`config.mk`:
```
export PLATFORM = ihp-sg13g2
export DESIGN_NAME = fft_input_loader
export DESIGN_NICKNAME = d
export VERILOG_FILES = /design/src/rtl/fft_input_loader.sv
export SDC_FILE = /design/constraint.sdc
export NUM_CORES = 1
export LEC_CHECK = 0
export ABC_AREA = 1
export BUFFER_PORTS_ARGS = -buffer_cell sg13g2_buf_4
export CAP_MARGIN = 0
export CORE_ASPECT_RATIO = 1.25
export CORE_MARGIN = 24
export CORE_UTILIZATION = 55
export CTS_BUF_LIST = sg13g2_buf_4
export DETAILED_ROUTE_END_ITERATION = 8
export PLACE_DENSITY = 0.87
export SLEW_MARGIN = 10
export SYNTH_ARGS = -nofsm -noshare
export SYNTH_HDL_FRONTEND = slang
export SYNTH_SLANG_ARGS = --single-unit
```
`constraint.sdc`:
```
create_clock -name clk -period 2.36 [get_ports clk]
set_input_delay 0.118 -clock clk [delete_from_list [all_inputs] [get_ports clk]]
set_output_delay 0.118 -clock clk [all_outputs]
set_load 0.01 [all_outputs]
```
`src/rtl/fft_input_loader.sv`:
```
// Front end of the FFT: loads one frame of complex samples into the working RAM
// in bit-reversed order, then hands the RAM to the AGU until it reports fft_done.
module fft_input_loader #(
    parameter int DATA_WIDTH = 32,
    parameter int N_POINTS   = 8,
    parameter int ADDR_WIDTH = 3
) (
    input  logic                  clk,
    input  logic                  arst_n,
    input  logic                  in_valid,
    output logic                  in_ready,
    input  logic [DATA_WIDTH-1:0] in_data,
    input  logic                  in_last,
    output logic                  mem_wr,
    output logic [ADDR_WIDTH-1:0] mem_addr,
    output logic [DATA_WIDTH-1:0] mem_wdata,
    output logic                  start,
    input  logic                  fft_done,
    output logic                  busy,
    output logic                  frame_err
);

    typedef enum logic [1:0] {
        LOAD,
        FLUSH,
        START,
        WAIT
    } state_t;

    localparam logic [ADDR_WIDTH:0] LAST_IDX = (ADDR_WIDTH + 1)'(N_POINTS - 1);

    state_t                state;
    state_t                state_next;
    logic [ADDR_WIDTH:0]   cnt;
    logic [ADDR_WIDTH-1:0] rev_addr;
    logic                  accept;
    logic                  cnt_at_last;
    logic                  good_end;
    logic                  bad_end;

    always_ff @(posedge clk) begin
        if (!arst_n) begin
            state <= LOAD;
        end else begin
            state <= state_next;
        end
    end

    always_comb begin
        state_next = state;
        case (state)
            LOAD:    if (good_end) state_next = FLUSH;
            FLUSH:   state_next = START;
            START:   state_next = WAIT;
            WAIT:    if (fft_done) state_next = LOAD;
            default: state_next = LOAD;
        endcase
    end

    // A frame ends on an in_last or on the N-th sample; it is only good when both coincide.
    always_comb begin
        in_ready    = arst_n && (state == LOAD);
        accept      = in_valid && in_ready;
        cnt_at_last = (cnt == LAST_IDX);
        good_end    = accept && in_last && cnt_at_last;
        bad_end     = accept && (in_last != cnt_at_last);
    end

    always_comb begin
        rev_addr = '0;
        for (int i = 0; i < ADDR_WIDTH; i++) begin
            rev_addr[i] = cnt[ADDR_WIDTH-1-i];
        end
    end

    always_ff @(posedge clk) begin
        if (!arst_n) begin
            cnt       <= '0;
            mem_wr    <= 1'b0;
            mem_addr  <= '0;
            mem_wdata <= '0;
            start     <= 1'b0;
            busy      <= 1'b0;
            frame_err <= 1'b0;
        end else begin
            mem_wr    <= accept;
            frame_err <= bad_end;
            start     <= (state == FLUSH);
            busy      <= (state_next == WAIT);
            if (accept) begin
                mem_addr  <= rev_addr;
                mem_wdata <= in_data;
                if (in_last || cnt_at_last) begin
                    cnt <= '0;
                end else begin
                    cnt <= cnt + 1'b1;
                end
            end
        end
    end

endmodule

```
`ihp-sg13g2_excerpts/config.mk`:
```
# Some lines of ihp-sg13g2/config.mk
# The design's config.mk overrides what is set with ?=.
export DONT_USE_CELLS += \
sg13g2_lgcp_1 \
sg13g2_sighold \
sg13g2_slgcp_1 \
sg13g2_dfrbp_2
export CORE_MARGIN ?= 17.5
export PLACE_DENSITY ?= 0.65
export MIN_ROUTING_LAYER    ?= Metal2
export MAX_ROUTING_LAYER    ?= Metal5
```
`ihp-sg13g2_excerpts/tech.lef`:
```
# Some lines of ihp-sg13g2/lef/sg13g2_tech.lef
LAYER Metal2
  TYPE ROUTING ;
  DIRECTION VERTICAL ;
  PITCH 0.48 ;
  WIDTH 0.20 ;
END Metal2
LAYER Metal3
  TYPE ROUTING ;
  DIRECTION HORIZONTAL ;
  PITCH 0.42 ;
  WIDTH 0.20 ;
END Metal3
LAYER Metal4
  TYPE ROUTING ;
  DIRECTION VERTICAL ;
  PITCH 0.48 ;
  WIDTH 0.20 ;
END Metal4
LAYER Metal5
  TYPE ROUTING ;
  DIRECTION HORIZONTAL ;
  PITCH 0.42 ;
  WIDTH 0.20 ;
END Metal5
# Some lines of ihp-sg13g2/lef/sg13g2_stdcell.lef
SITE CoreSite
  CLASS CORE ;
  SIZE 0.48 BY 3.78 ;
END CoreSite
```
`ihp-sg13g2_excerpts/setRC.tcl`:
```
# Some lines of ihp-sg13g2/setRC.tcl
# Resistance in kohm and capacitance in pF, per um of wire. Final timing uses extracted values instead.
set_layer_rc -layer Metal2 -resistance 2.53519E-03 -capacitance 1.69121E-04
set_layer_rc -layer Metal3 -resistance 1.54329E-03 -capacitance 1.82832E-04
set_layer_rc -layer Metal4 -resistance 6.31424E-04 -capacitance 1.66454E-04
set_layer_rc -layer Metal5 -resistance 6.84051E-04 -capacitance 8.57431E-05
set_wire_rc -signal -resistance 2.07259E-03 -capacitance 1.73072E-04
set_wire_rc -clock -resistance 2.48603E-03 -capacitance 1.44812E-04
```
`ihp-sg13g2_excerpts/cells.lib`:
```
/* An excerpt, not the whole library; the values are those that the flow read. It holds, for a
   selection of cell families, the type with the most instances after synthesis of the first run.
   Some cells of the worst setup path after synthesis of the first run are included. Delay tables
   are given for some arcs of that path, cut to the rows and columns near its slews and loads.
   Further tables are examples, with their first few index points only. Everything else is left out.
   */
/* ihp-sg13g2/lib/sg13g2_stdcell_typ_1p20V_25C.lib */
library (sg13g2_stdcell_typ_1p20V_25C) {
  delay_model : table_lookup;
  capacitive_load_unit (1,pf);
  leakage_power_unit : "1pW";
  time_unit : "1ns";
  voltage_unit : "1V";
  nom_temperature : 25;
  nom_voltage : 1.2;
  operating_conditions (sg13g2_stdcell_typ_1p20V_25C) {
    process : 1;
    temperature : 25;
    voltage : 1.2;
  }
  lu_table_template (TIMING_DELAY_7x7ds1) {
    variable_1 : input_net_transition;
    variable_2 : total_output_net_capacitance;
  }
  power_lut_template (passive_POWER_7x1ds1) {
    variable_1 : input_transition_time;
  }
  cell (sg13g2_buf_4) {
    area : 14.5152;
    pin (X) {
      direction : "output";
      function : "A";
      timing () {
        related_pin : "A";
        timing_sense : positive_unate;
        timing_type : combinational;
        cell_fall (TIMING_DELAY_7x7ds1) {
          index_1 ("0.0186, 0.0966");
          index_2 ("0.001, 0.0936");
          values ( \
            "0.0624446, 0.126646", \
            "0.0998451, 0.165055" \
          );
        }
      }
    }
    pin (A) {
      direction : "input";
      capacitance : 0.00370215;
    }
  }
  cell (sg13g2_buf_8) {
    area : 23.5872;
    cell_leakage_power : 692.69;
    pin (X) {
      direction : "output";
      function : "A";
    }
    pin (A) {
      direction : "input";
      capacitance : 0.00856578;
    }
  }
  cell (sg13g2_dfrbpq_1) {
    area : 48.9888;
    cell_leakage_power : 510.516;
    pin (Q) {
      direction : "output";
      function : "IQ";
      timing () {
        related_pin : "CLK";
        timing_sense : non_unate;
        timing_type : rising_edge;
        cell_fall (TIMING_DELAY_7x7ds1) {
          index_1 ("0.0186, 0.0966");
          index_2 ("0.001, 0.0234");
          values ( \
            "0.154285, 0.209118", \
            "0.191894, 0.246853" \
          );
        }
      }
    }
    pin (CLK) {
      direction : "input";
      capacitance : 0.00276968;
      internal_power () {
        rise_power (passive_POWER_7x1ds1) {
          index_1 ("0.0186, 0.0966");
          values ( \
            "0.0110468, 0.0106605" \
          );
        }
      }
    }
    pin (D) {
      direction : "input";
      capacitance : 0.00141962;
    }
    pin (RESET_B) {
      direction : "input";
      capacitance : 0.00508666;
    }
    ff (IQ,IQN) {
      clear : "RESET_B'";
      clocked_on : "CLK";
      next_state : "D";
    }
  }
  cell (sg13g2_inv_1) {
    area : 5.4432;
    cell_leakage_power : 63.0032;
    pin (Y) {
      direction : "output";
      function : "!(A)";
    }
    pin (A) {
      direction : "input";
      capacitance : 0.00286745;
    }
  }
  cell (sg13g2_nand2_1) {
    area : 7.2576;
    cell_leakage_power : 81.2456;
    pin (Y) {
      direction : "output";
      function : "!(A*B)";
    }
    pin (A) {
      direction : "input";
      capacitance : 0.00288593;
    }
    pin (B) {
      direction : "input";
      capacitance : 0.00297812;
    }
  }
  cell (sg13g2_nand3_1) {
    area : 9.072;
    pin (Y) {
      direction : "output";
      function : "!(A*B*C)";
      timing () {
        related_pin : "A";
        timing_sense : negative_unate;
        timing_type : combinational;
        cell_fall (TIMING_DELAY_7x7ds1) {
          index_1 ("0.0186, 0.0966");
          index_2 ("0.001, 0.0234, 0.039");
          values ( \
            "0.0439296, 0.180243, 0.273306", \
            "0.0694206, 0.217081, 0.310674" \
          );
        }
      }
    }
    pin (A) {
      direction : "input";
      capacitance : 0.00287977;
    }
    pin (B) {
      direction : "input";
      capacitance : 0.00300949;
    }
    pin (C) {
      direction : "input";
      capacitance : 0.00297917;
    }
  }
  cell (sg13g2_nor2_1) {
    area : 7.2576;
    cell_leakage_power : 82.9235;
    pin (Y) {
      direction : "output";
      function : "!(A+B)";
    }
    pin (A) {
      direction : "input";
      capacitance : 0.00304068;
    }
    pin (B) {
      direction : "input";
      capacitance : 0.00291906;
    }
  }
  cell (sg13g2_nor2_2) {
    area : 10.8864;
    pin (Y) {
      direction : "output";
      function : "!(A+B)";
      timing () {
        related_pin : "A";
        timing_sense : negative_unate;
        timing_type : combinational;
        cell_rise (TIMING_DELAY_7x7ds1) {
          index_1 ("0.0186, 0.0966");
          index_2 ("0.001, 0.0234");
          values ( \
            "0.0393946, 0.106203", \
            "0.0627281, 0.136898" \
          );
        }
      }
      timing () {
        related_pin : "B";
        timing_sense : negative_unate;
        timing_type : combinational;
        cell_rise (TIMING_DELAY_7x7ds1) {
          index_1 ("0.0186, 0.0966");
          index_2 ("0.001, 0.0234");
          values ( \
            "0.0310609, 0.0993172", \
            "0.0515849, 0.133242" \
          );
        }
      }
    }
    pin (A) {
      direction : "input";
      capacitance : 0.00580332;
    }
    pin (B) {
      direction : "input";
      capacitance : 0.00560432;
    }
  }
  cell (sg13g2_nor3_2) {
    area : 16.3296;
    pin (Y) {
      direction : "output";
      function : "!(A+B+C)";
      timing () {
        related_pin : "B";
        timing_sense : negative_unate;
        timing_type : combinational;
        cell_fall (TIMING_DELAY_7x7ds1) {
          index_1 ("0.0186, 0.0966, 0.174");
          index_2 ("0.001, 0.0468, 0.078");
          values ( \
            "0.0259962, 0.0790378, 0.113762", \
            "0.0530125, 0.125909, 0.163097", \
            "0.0680966, 0.161696, 0.204908" \
          );
        }
      }
    }
    pin (A) {
      direction : "input";
      capacitance : 0.00575969;
    }
    pin (B) {
      direction : "input";
      capacitance : 0.0057518;
    }
    pin (C) {
      direction : "input";
      capacitance : 0.00557185;
    }
  }
}
```
Yosys cells after proc, flatten, opt, wreduce, memory -nomap -nowiden
Index checks and enable logic that the tools add are counted.
{"block": "word_totals", "regBits": 45, "inputBits": 37, "output_inout_bits": 40}
{"block": "op_classes", "add_sub_neg": 1, "eq_ne": 6, "mux": 4, "reduce_logical": 7}
{"op": "$pmux W2 S4", "n": 1}
{"op": "$eq A2 B2 Y1 const B", "n": 3}
{"op": "$logic_and A1 B1 Y1", "n": 5}
{"op": "$add A4 B1 Y4 const B", "n": 1}
{"op": "$eq A4 B3 Y1 const B", "n": 1}
{"op": "$mux W2", "n": 2}
{"op": "$mux W4", "n": 1}
{"op": "$eq A2 B1 Y1 const B", "n": 1}
{"op": "$logic_not A2 Y1", "n": 1}
{"op": "$logic_or A1 B1 Y1", "n": 1}
{"op": "$ne A1 B1 Y1", "n": 1}

Logic depth before layout (Yosys ltp)
Gate-level depths: netlist of the first run.
{"block": "depth", "depth_word": 8, "mapped_depth": 7}

Least setup slack after synthesis of the first run
OpenSTA, ideal clock, no wires.
{"block": "synth_timing", "kind": "reg2reg", "start": "register state[0]", "end": "register mem_addr[0]", "setup_time_ns": 0.131, "arrival_ns": 0.653, "required_time_ns": 2.229, "path_slack_ns": 1.576, "stages_incl_launch_ff": 7, "n_path_buf": 2, "period_less_slack_ns": 0.784, "path_cell_list": "dfrbpq_1 > nor2_2 > nand3_1 > buf_4 > buf_4 > nor2_2 > nor3_2"}
{"block": "synth_between", "elab_chain_cells": 3}
{"element": "start: declaration", "line": "32", "text": "state_t state;"}
{"element": "start signal: assignment", "line": "45", "text": "state <= state_next;"}
{"element": "$logic_not A2 Y1", "line": "62", "text": "in_ready = arst_n && (state == LOAD);"}
{"element": "$logic_and A1 B1 Y1", "line": "62"}
{"element": "$logic_and A1 B1 Y1", "line": "63", "text": "accept = in_valid && in_ready;"}
{"element": "end signal: assignment", "line": "91", "text": "mem_addr <= rev_addr;"}
{"element": "end: declaration", "line": "15", "text": "output logic [ADDR_WIDTH-1:0] mem_addr,"}
Every way passes these cells.
A chain may end at the register's enable or synchronous reset.

Worst setup path after layout of the first run
{"block": "layout_timing", "start": "register state[0]", "end": "register mem_wdata[11]"}
{"block": "layout_between", "elab_chain_cells": 3}
{"element": "$logic_not A2 Y1", "line": "62"}
{"element": "$logic_and A1 B1 Y1", "line": "62"}
{"element": "$logic_and A1 B1 Y1", "line": "63"}
{"element": "end signal: assignment", "line": "92", "text": "mem_wdata <= in_data;"}
{"element": "end: declaration", "line": "16", "text": "output logic [DATA_WIDTH-1:0] mem_wdata,"}
Every way passes these cells.

Cells and area after synthesis of the first run, for the excerpt's cell types
{"cell_type": "nor2_1", "n": 67, "area_um2": 486.3}
{"cell_type": "dfrbpq_1", "n": 45, "area_um2": 2204.5}
{"cell_type": "nor3_2", "n": 20, "area_um2": 326.6}
{"cell_type": "nand2_1", "n": 14, "area_um2": 101.6}
{"cell_type": "nor2_2", "n": 11, "area_um2": 119.8}
{"cell_type": "inv_1", "n": 6, "area_um2": 32.7}
{"cell_type": "buf_8", "n": 4, "area_um2": 94.3}
{"cell_type": "buf_4", "n": 3, "area_um2": 43.5}
{"cell_type": "nand3_1", "n": 3, "area_um2": 27.2}
{"cell_type": "other types (11)", "n": 32, "area_um2": 290.3}
{"cell_type": "total", "n": 205, "area_um2": 3726.8}

Slew, load and delay along the worst setup path after synthesis of the first run
OpenSTA, ideal clock, no wires.
{"block": "synth_launch", "kind": "reg2reg", "launch_clock_arrival_ns": 0.0000}
{"cell_type": "dfrbpq_1", "pins": "CLK->Q", "edges": "rise->fall", "in_slew_ns": 0.0000, "output_load_pF": 0.0144, "cell_delay_ns": 0.1781}
{"cell_type": "nor2_2", "pins": "A->Y", "edges": "fall->rise", "in_slew_ns": 0.0530, "output_load_pF": 0.0088, "cell_delay_ns": 0.0739}
{"cell_type": "nand3_1", "pins": "A->Y", "edges": "rise->fall", "in_slew_ns": 0.0579, "output_load_pF": 0.0058, "cell_delay_ns": 0.0871}
{"cell_type": "buf_4", "pins": "A->X", "edges": "fall->fall", "in_slew_ns": 0.0777, "output_load_pF": 0.0299, "cell_delay_ns": 0.1110}
{"cell_type": "buf_4", "pins": "A->X", "edges": "fall->fall", "in_slew_ns": 0.0390, "output_load_pF": 0.0546, "cell_delay_ns": 0.1095}
{"cell_type": "nor2_2", "pins": "B->Y", "edges": "fall->rise", "in_slew_ns": 0.0557, "output_load_pF": 0.0058, "cell_delay_ns": 0.0567}
{"cell_type": "nor3_2", "pins": "B->Y", "edges": "rise->fall", "in_slew_ns": 0.0484, "output_load_pF": 0.0014, "cell_delay_ns": 0.0369}
{"block": "synth_capture", "arrival_ns": 0.6532, "required_time_ns": 2.2293, "path_slack_ns": 1.5761}

==> results by group, run 1 <==
Outcome
  – Status: finished, final reports clean

Floorplanning
  – N_taps: 0
  – Die H: roughly 140 microns
  – Core area: 6385 sq um
  – Die area: 17030 sq um
  – Cell Rows: 23
  – DIE WIDTH: 121.6 microns
  – Initial Util: 58.37%
  – IO Count: 77

STA
  – Max_slew headroom: 89.47%
  – Setup Skew: 2.106 ps
  – Setup ws final: around 1100 ps
  – Minimum clock period: 1274 ps
  – Max-slew violations: 0
  – Max-fanout violation count: 0
  – Finish-stage setup viols: 0
  – Fin Setup TNS: 0 ps
  – Final Hold Vio Count: 0
  – Max Fclk: around 0.79 GHz
  – Final Cycle Share: between 50% and 60%
  – Unrepaired setup endpoints after global routing: false
  – Tightest Pin Transition: 263.9 ps

Synthesis
  – Top cells by count, synth: 67 x nor2_1, 45 x dfrbpq_1, 20 x nor3_2
  – Yosys warns: 1
  – Yosys top cell by area: dfrbpq_1
  – Mapped Avg Cell Area: 18.18 sq um
  – Yosys cell types: 20
  – Syn Inst Count: 205
  – Synth area leaders: dfrbpq_1 59%, nor2_1 13%, nor3_2 8.8%
  – Top-area cell type share of the netlist area: around three fifths
  – Register bit count reported by yosys: between 40 and 50
  – Most frequent cell after synthesis: nor2_1
  – Sequential fraction of the synthesis area: 59.15%
  – Synth Flop Type: dfrbpq_1
  – Mapped cell area: 3727 sq um

Clock tree
  – Cells resized by post-CTS repair: 0
  – CTS HTree Levels: 3
  – Postcts setup bufs: 0
  – CTS buffer count: 9
  – CTS tree: built
  – Root Driver: buf_4
  – Hold_buf cts: 0
  – Clock-pin slew on the worst setup and hold paths: approximately 40 ps
  – Clk buf depth: 2
  – CTS Sinks: 45
  – Skew-Pair Late Insertion Delay: 220 ps

Global routing
  – Initial antenna violation count: 0
  – GRT Overall Usage: 6.492%
  – Global Route Metal3 Usage: 8.436%
  – Largest net degree at the start of global routing: 9
  – Vias in the first global route: 1667
  – GR Layer Usage Metal4: 0%
  – Total gr overflow: 0
  – First-pass GRT wire length: around 12000 microns
  – Metal2 global-route usage: 18.59%
  – GRT busiest layer: Metal2

Layout
  – Area grow syn2layout: 40.70%
  – Share of cells above drive strength 1: 34.50%
  – # diodes: 0
  – Final Cell Area: 5244 sq um
  – NumNets Final: 378

Min path
  – Tightest Hold Check Type: in2reg
  – Hold Crit Depth: 3

Setup path
  – Worst R2R Start: state[0]
  – CP Max Fanout: 7
  – Worst R2R End: mem_wdata[11]
  – Delay of the slowest cell on the worst path: 210 ps
  – WP data required: 2450 ps
  – CP startpoint: state[0]
  – Reg2reg path depth: 8
  – Critical path type: reg2reg
  – CP max-delay cell: dfrbpq_1
  – Startpoint types: flip-flop
  – CP dominant cell by count: buf_1
  – Crit. End Element: flip-flop
  – R2r setup slk: 1090 ps
  – Worst path cell trace: nor2_2, nand2_1, nor2b_2, buf_1, buf_1, buf_1, nor2_1, nor3_1
  – Data arrival, critical path: 1370 ps
  – Worst Setup EP: mem_wdata[11]

Placement
  – Final GP Congestion: 0.4927
  – HPWL after DPL: about 6400 microns
  – DP Area: between 5000 and 6000 sq um
  – Input/output buffers: between 70 and 80
  – Dpl ws: 1055 ps

Pwr
  – Pleak: 105.2 nW
  – Peak supply drop: between 0.001 and 0.0015 V
  – PD cells: 300.0 nW/um^2

Route
  – Overall routed net length: 7574 microns
  – Initial DRC Count: 112
  – Vias: 1638
  – Vias per inst: 4.789
  – First-pass DRT Iterations: 4
  – DRC Markers: 0
  – Post-route ant nets: 0
  – DR WL/cell: 22.15 microns

Run
  – Max Cap Violations: 0
per-stage QoR:
stage	hold slack [ps]	instances	util [%]	power [mW]
after CTS	55.12	342	82.13	1.585
after global placement	274.3	330	79.82	1.276
after floorplan	237.7	249	-	1.185
final	68.58	342	82.13	1.573
after detailed placement	270.8	330	79.82	1.281
after global routing	43.61	342	82.13	1.633
worst min-delay path by stage:
stage / from / endpoint
global placement: cnt[3] / cnt[3]
detailed placement: cnt[3] / cnt[3]
CTS: arst_n / cnt[1]
finish: arst_n / cnt[1]
global route: arst_n / cnt[1]
floorplan: in_data[0] / mem_wdata[0]
cells by family after synthesis:
family / count (synthesis) / share of synthesized area, %
DFF: 45 / 59.15
and+or+nand+nor: 138 / 34.37
other: 1 / 0.1947
buffers and inverters: 19 / 5.794
AOI/OAI and AO/OA: 2 / 0.4869
placed cells by master (no fill, tap or decap), drive strengths merged:
master / count
dfrbpq: 45
nand2: 14
and3: 1
nand4: 2
nor3: 35
nand3: 3
inv: 10
nor2: 78
buf: 102
nor2b: 4
nand2b: 1
tiehi: 45
a21oi: 2
power breakdown:
part / switching [mW] / internal [mW]
registers: 0.0146 / 1.08
logic: 0.0810 / 0.0918
clock network: 0.163 / 0.144
total: 0.258 / 1.31
area by class of cell:
class	count	area, sq um
clock inverters	3	16.33
repair buffers	93	1227
multi-input cells	140	1299
fillers	276	1141
inverters	7	39.92
tie cells	45	326.6
flip-flops and latches	45	2205
clock buffers	9	130.6
critical path: cells and delay by family (launching register included):
| kind | cells | cell delay (ps) |
|---|---|---|
| buffers and inverters | 3 | 530 |
| AND/OR/NAND/NOR | 5 | 400 |
| flip-flops | 1 | 210 |
sequential cells by signal, summed over array words and instances (netlist names):
signal / cells
frame_err: 1
mem_addr: 3
mem_wr: 1
cnt: 4
state: 2
mem_wdata: 32
busy: 1
start: 1
metal layers:
metal	vias to the layer above	routed length (microns)
Metal1	917	-
Metal2	687	4503
Metal4	2	183
Metal5	-	7
Metal3	32	2880
Note: power is estimated with default switching activity, not from simulation.
==> run 2, diff against run 1 <==
CORE_UTILIZATION = 47   (was 55)
PLACE_DENSITY = 0.79   (was 0.87)
clock period = 1.1 ns   (was 2.36 ns; I/O delays follow)
==> results by group, run 2 (same netlist as run 1, synthesis figures left out) <==
Global routing
  – GRT Overall Usage: 6.037% (-0.45 points)
  – Total gr overflow: 0 (unchanged)
  – Initial antenna violation count: 0 (unchanged)
  – Largest net degree at the start of global routing: 9 (unchanged)
  – Vias in the first global route: 1755 (+5.3%)
  – First-pass GRT wire length: 12080 microns (+3.6%)

Clock tree
  – Skew-Pair Late Insertion Delay: 230 ps (about the same)
  – CTS buffer count: 9 (unchanged)
  – Root Driver: buf_4
  – Clock-pin slew on the worst setup and hold paths: 50 ps (about the same)
  – Cells resized by post-CTS repair: 0 (unchanged)
  – CTS tree: built
  – Postcts setup bufs: 0 (unchanged)
  – CTS Sinks: 45 (unchanged)
  – Clk buf depth: 2 (unchanged)
  – CTS HTree Levels: 3 (unchanged)

STA
  – Max_slew headroom: 90.00% (+0.53 points)
  – Max-slew violations: 0 (unchanged)
  – Final Cycle Share: between 90% and 100%
  – Unrepaired setup endpoints after global routing: false
  – Tightest Pin Transition: 250.6 ps (-13.31 ps)
  – Minimum clock period: 996.7 ps
  – Fin Setup TNS: 0 ps (unchanged)
  – Final Hold Vio Count: 0 (unchanged)
  – Setup Skew: 5.078 ps (+2.973 ps)
  – Finish-stage setup viols: 0 (unchanged)
  – Max Fclk: 1.003 GHz
  – Max-fanout violation count: 0 (unchanged)

Layout
  – Fin cells: 358 (+4.7%)
  – Largest registers: mem_wdata: 32 flops, cnt: 4 flops, mem_addr: 3 flops
  – NumNets Final: 394 (+4.2%)
  – Top reg by flops: mem_wdata
  – Area grow syn2layout: 47.61%
  – Most frequent cells in the layout: 85 x buf_4, 67 x nor2_1, 45 x dfrbpq_1, 45 x tiehi, 20 x nor3_2
  – Share of cells above drive strength 1: 34.92% (+0.41 points)
  – Most common cell after layout, fill and taps aside: buf_4
  – # diodes: 0 (unchanged)
  – Flip-flop count of the largest register after layout: 32 (unchanged)
  – Final Cell Area: 5501 sq um (+4.9%)

Min path
  – Tightest Hold Check Type: in2reg

Setup path
  – Worst Path Buf+Inv: 5 (+2)
  – CP Max Fanout: 8 (+1)
  – Crit. End Element: flip-flop
  – CP delay by family, top: buffers and inverters
  – CP max-delay cell: dlygate4sd3_1
  – Data arrival, critical path: 1100 ps (-270 ps)
  – CP dominant cell by count: buf_1
  – Worst path cell trace: dlygate4sd3_1, buf_4, inv_2, buf_1, buf_1, nor3_2
  – Delay of the slowest cell on the worst path: 360 ps (+150 ps)
  – WP data required: 1200 ps (-1250 ps)
  – Critical path type: in2reg
  – Startpoint types: primary input

Floorplanning
  – N_taps: 0 (unchanged)
  – Die area: 18830 sq um (+11%)
  – DIE WIDTH: 127.6 microns (+4.9%)
  – Cell Rows: 25 (+8.7%)
  – Core area: 7484 sq um (+17%)
  – Die H: 147.6 microns (+5.4%)
  – Initial Util: 49.79% (-8.6 points)
  – IO Count: 77 (unchanged)

Run
  – Max Cap Violations: 0 (unchanged)

Pwr
  – Peak supply drop: 0.004811 V (+220%)
  – PD cells: 622.7 nW/um^2 (+110%)
  – Pleak: 158.0 nW (+50%)

Route
  – DR WL/cell: 22.54 microns (+1.8%)
  – DRC Markers: 0 (unchanged)
  – Initial DRC Count: 89 (-21%)
  – Overall routed net length: 8070 microns (+6.5%)
  – Vias: 1681 (+2.6%)
  – Post-route ant nets: 0 (unchanged)
  – Vias per inst: 4.696 (-2.0%)
  – First-pass DRT Iterations: 4 (unchanged)

Placement
  – HPWL after DPL: 6444 microns (+0.79%)
  – Input/output buffers: 76 (unchanged)
  – Final GP Congestion: 0.5248 (+6.5%)
  – Inst Count DP: 335 (+1.5%)
  – DP Area: 5175 sq um (+1.5%)

Outcome
  – Status: finished, final reports clean
run 2: cell type report:
class	instances	area, sq um
Tie cell	45	326.6
Timing Repair Buffer	109	1484
Inverter	7	39.92
Fill cell	379	1983
Multi-Input combinational cell	140	1299
Sequential cell	45	2205
Clock buffer	9	130.6
Clock inverter	3	16.33
run 2: path summary, 6_finish.rpt:
check,cells after the start,end,from,slack (ps)
worst min-delay path,3,mem_wdata[11],in_data[11],10
worst max register to register,7,mem_wdata[21],state[0],110
worst max-delay path,6,mem_wdata[26],arst_n,100
worst min register to register,2,cnt[3],cnt[3],280
run 2: power by group:
part	internal, mW	switching [mW]
clock network	0.309	0.359
registers	2.31	0.0322
logic	0.229	0.183
run 2: worst min-delay path, delay by kind of cell:
| kind | cells | cell delay, ps |
|---|---|---|
| buffers and inverters | 1 | 60 |
| AND/OR/NAND/NOR | 2 | 100 |
run 2: what timing repair did:
item,4_1_cts,5_1_grt
setup endpoints to repair,0,0
hold buffers,0,11
endpoints found under the hold margin,0,11
run 2: per-layer routing:
metal,vias up,track usage [%],routed length [microns]
Metal2,726,16.52,4996
Metal1,949,-,-
Metal4,0,0,19
Metal3,6,8.497,3053
Metal5,-,0,0
run 2: per-stage QoR:
stage / hold WS (ps) / worst slack (ps) / power, mW / util [%]
finish: 11.48 / 103.3 / 3.426 / 73.50
global route: 0.08406 / 2.173 / 3.564 / 73.50
CTS: 0.05093 / 101.7 / 3.428 / 71.10
detailed placement: 245.0 / 128.9 / 2.763 / 69.14
global placement: 240.6 / 172.9 / 2.754 / 69.14
floorplan: 174.7 / 316.1 / 2.542 / -
==> run 3, diff against run 2 <==
ABC_AREA = default   (was 1)
clock period = 0.8 ns   (was 1.1 ns; I/O delays follow)
==> results by group, run 3 <==
STA
  – Minimum clock period: 1006 ps
  – Finish-stage setup viols: 39 (+39)
  – Final Hold Vio Count: 0 (unchanged)
  – Max-fanout violation count: 0 (unchanged)
  – Setup ws final: -205.8 ps (-309.0 ps)
  – Fin Setup TNS: -2780 ps (-2780 ps)
  – Final Cycle Share: 125.7%
  – Unrepaired setup endpoints after global routing: true
  – Max-slew violations: 0 (unchanged)
  – Tightest Pin Transition: 174.9 ps (-75.72 ps)
  – Worst Hold Slack: 11.25 ps (-0.2329 ps)
  – Max Fclk: 0.9943 GHz
  – Setup Skew: 11.81 ps (+6.730 ps)
  – Max_slew headroom: 93.02% (+3.0 points)

Min path
  – Hold Crit Depth: 3 (unchanged)
  – Tightest Hold Check Type: in2reg
  – Hold wc startpoint: in_data[19]
  – Worst Hold Path EP: mem_wdata[19]

Layout
  – Filler Cells Inserted: 240 (-37%)
  – Share of cells above drive strength 1: 31.98% (-2.9 points)
  – Flip-flop count of the largest register after layout: 32 (unchanged)
  – Most frequent cells in the layout: 91 x buf_4, 45 x tiehi, 41 x o21ai_1
  – Area grow syn2layout: 74.32%
  – NumNets Final: 451 (+14%)
  – Top reg by flops: mem_wdata
  – Most common cell after layout, fill and taps aside: buf_4
  – # diodes: 0 (unchanged)
  – Largest registers: mem_wdata: 32 flops, cnt: 4 flops, mem_addr: 3 flops

Global routing
  – GRT Overall Usage: 7.633% (+1.6 points)
  – Largest net degree at the start of global routing: 9 (unchanged)
  – Vias in the first global route: 2292 (+31%)
  – Initial antenna violation count: 0 (unchanged)
  – Total gr overflow: 0 (unchanged)
  – First-pass GRT wire length: 15890 microns (+32%)

Setup path
  – CP Max Fanout: 3 (-5)
  – Worst R2R End: state[0]
  – Critical path type: reg2reg
  – R2r setup slk: -210 ps (-320 ps)
  – Data arrival, critical path: 1080 ps (-20 ps)
  – Crit. End Element: flip-flop
  – Worst R2R Start: state[1]
  – WP data required: 880 ps (-320 ps)
  – Startpoint types: flip-flop
  – Reg2reg path depth: 5 (-2)

Floorplanning
  – Initial Util: 49.83% (about the same)
  – Die H: 147.9 microns (+0.23%)
  – DIE WIDTH: 127.9 microns (+0.21%)
  – Core area: 7530 sq um (+0.61%)
  – IO Count: 77 (unchanged)
  – Cell Rows: 25 (unchanged)
  – N_taps: 0 (unchanged)
  – Die area: 18920 sq um (+0.44%)

Synthesis
  – Syn Inst Count: 211 (+2.9%)
  – Synth area leaders: dfrbpq_1 59%, o21ai_1 9.9%, a21oi_1 9.2%
  – Mapped Avg Cell Area: 17.78 sq um (-2.2%)
  – Most frequent cell after synthesis: dfrbpq_1
  – Register bit count reported by yosys: 45 (unchanged)
  – Top cells by count, synth: 45 x dfrbpq_1, 41 x o21ai_1, 38 x a21oi_1
  – Mapped cell area: 3752 sq um (+0.68%)
  – Yosys warns: 1 (unchanged)
  – Yosys cell types: 19 (-5.0%)
  – Sequential fraction of the synthesis area: 58.75% (-0.40 points)
  – Yosys top cell by area: dfrbpq_1
  – Top-area cell type share of the netlist area: 58.75% (-0.40 points)
  – Synth Flop Type: dfrbpq_1

Route
  – DR WL/cell: 26.91 microns (+19%)
  – First-pass DRT Iterations: 4 (unchanged)
  – Vias: 2327 (+38%)
  – Metal4 wire length: 742 microns (+3800%)
  – Initial DRC Count: 257 (+190%)
  – Post-route ant nets: 0 (unchanged)
  – DRC Markers: 0 (unchanged)
  – Metal3 routed WL: 4430 microns (+45%)
  – Overall routed net length: 11280 microns (+40%)
  – DRT Metal2 WL: 6101 microns (+22%)
  – Vias per inst: 5.554 (+18%)

Clock tree
  – CTS HTree Levels: 3 (unchanged)
  – Skew-Pair Late Insertion Delay: 240 ps (about the same)
  – CTS buffer count: 9 (unchanged)
  – Clock-pin slew on the worst setup and hold paths: 50 ps (about the same)
  – Clk buf depth: 2 (unchanged)
  – CTS Sinks: 45 (unchanged)
  – CTS tree: built
  – Root Driver: buf_4

Placement
  – Final GP Congestion: 0.5080 (-3.2%)
  – Input/output buffers: 76 (unchanged)
  – HPWL after DPL: 7253 microns (+13%)

Run
  – Max Cap Violations: 0 (unchanged)

Outcome
  – Status: finished with violations
  – Failing checks: setup timing

Pwr
  – Pleak: 133.8 nW (-15%)
  – Peak supply drop: 0.005789 V (+20%)
  – PD cells: 749.4 nW/um^2 (+20%)
  – Tot Pwr: 4.902 mW (+43%)
==> run 3: cell count changes in the layout (fill, tap and decap cells not counted), moves of 19 or more <==
| cell | previous run | this run |
|---|---|---|
| nand3_1 | 3 | 37 |
| o21ai_1 | 0 | 41 |
| buf_8 | 2 | 21 |
| dlygate4sd3_1 | 11 | 31 |
| nor3_2 | 20 | 1 |
| a21oi_1 | 2 | 37 |
| nor2_1 | 67 | 2 |
==> run 3: per-stage QoR <==
step	cells	setup WS, ps	utilization [%]	area, sq um
floorplan	255	3.839	-	4082
CTS	410	-97.03	83.13	6260
detailed placement	354	-93.47	72.02	5423
global placement	354	-29.27	72.02	5423
global route	419	-250.8	86.87	6541
finish	419	-205.8	86.87	6541
==> run 3: power breakdown <==
| part | internal (mW) | switching (mW) |
|---|---|---|
| registers | 3.15 | 0.0374 |
| logic | 0.436 | 0.294 |
| clock network | 0.441 | 0.548 |
| total | 4.02 | 0.879 |
==> run 3: cell families (layout without fill, tap and decap cells) <==
family | count (synthesis) | after routing | share of synthesized area, %
other cells | 1 | 45 | 0.1934
simple gates | 60 | 60 | 14.70
flops | 45 | 45 | 58.75
buf+inv | 26 | 190 | 7.253
compound gates | 79 | 79 | 19.10
==> run 3: worst max-delay path, stage by stage (launching register included) <==
cell      delay [ps]
dfrbpq_2         210
nand2b_2         130
buf_2            100
buf_2             80
or4_1            200
o21ai_1          150
==> run 3: layout make-up <==
type / instances / area, sq um / area share, %
clock buffer: 9 / 130.6 / 1.997
clock inverter: 7 / 38.10 / 0.5825
inverter: 5 / 29.03 / 0.4438
multi-input combinational: 139 / 1306 / 19.97
sequential: 45 / 2214 / 33.84
tie: 45 / 326.6 / 4.993
timing repair buffer: 169 / 2497 / 38.17
==> run 3: worst max-delay path by stage <==
stage	start	end
2_1_floorplan	state[0]	state[0]
4_1_cts	state[1]	in_ready
5_1_grt	state[1]	state[0]
3_3_place_gp	state[1]	mem_wdata[31]
3_5_place_dp	state[1]	mem_wdata[19]
6_report	state[1]	state[0]
==> run 3: routing by layer <==
metal / GRT usage (%) / up-vias / part of all wire, %
Metal3: 10.81 / 105 / 39
Metal4: 0.3170 / 0 / 6.6
Metal5: 0 / - / 0
Metal1: - / 1150 / -
Metal2: 20.48 / 1072 / 54
==> run 3: timing repair <==
item                                    4_1_cts  5_1_grt
endpoints found under the setup margin       39       44
setup buffers                                13        6
pin swaps                                    45       39
hold endpoints to repair                     27        4
hold buffers                                 27        4
gates resized for setup                      15       27
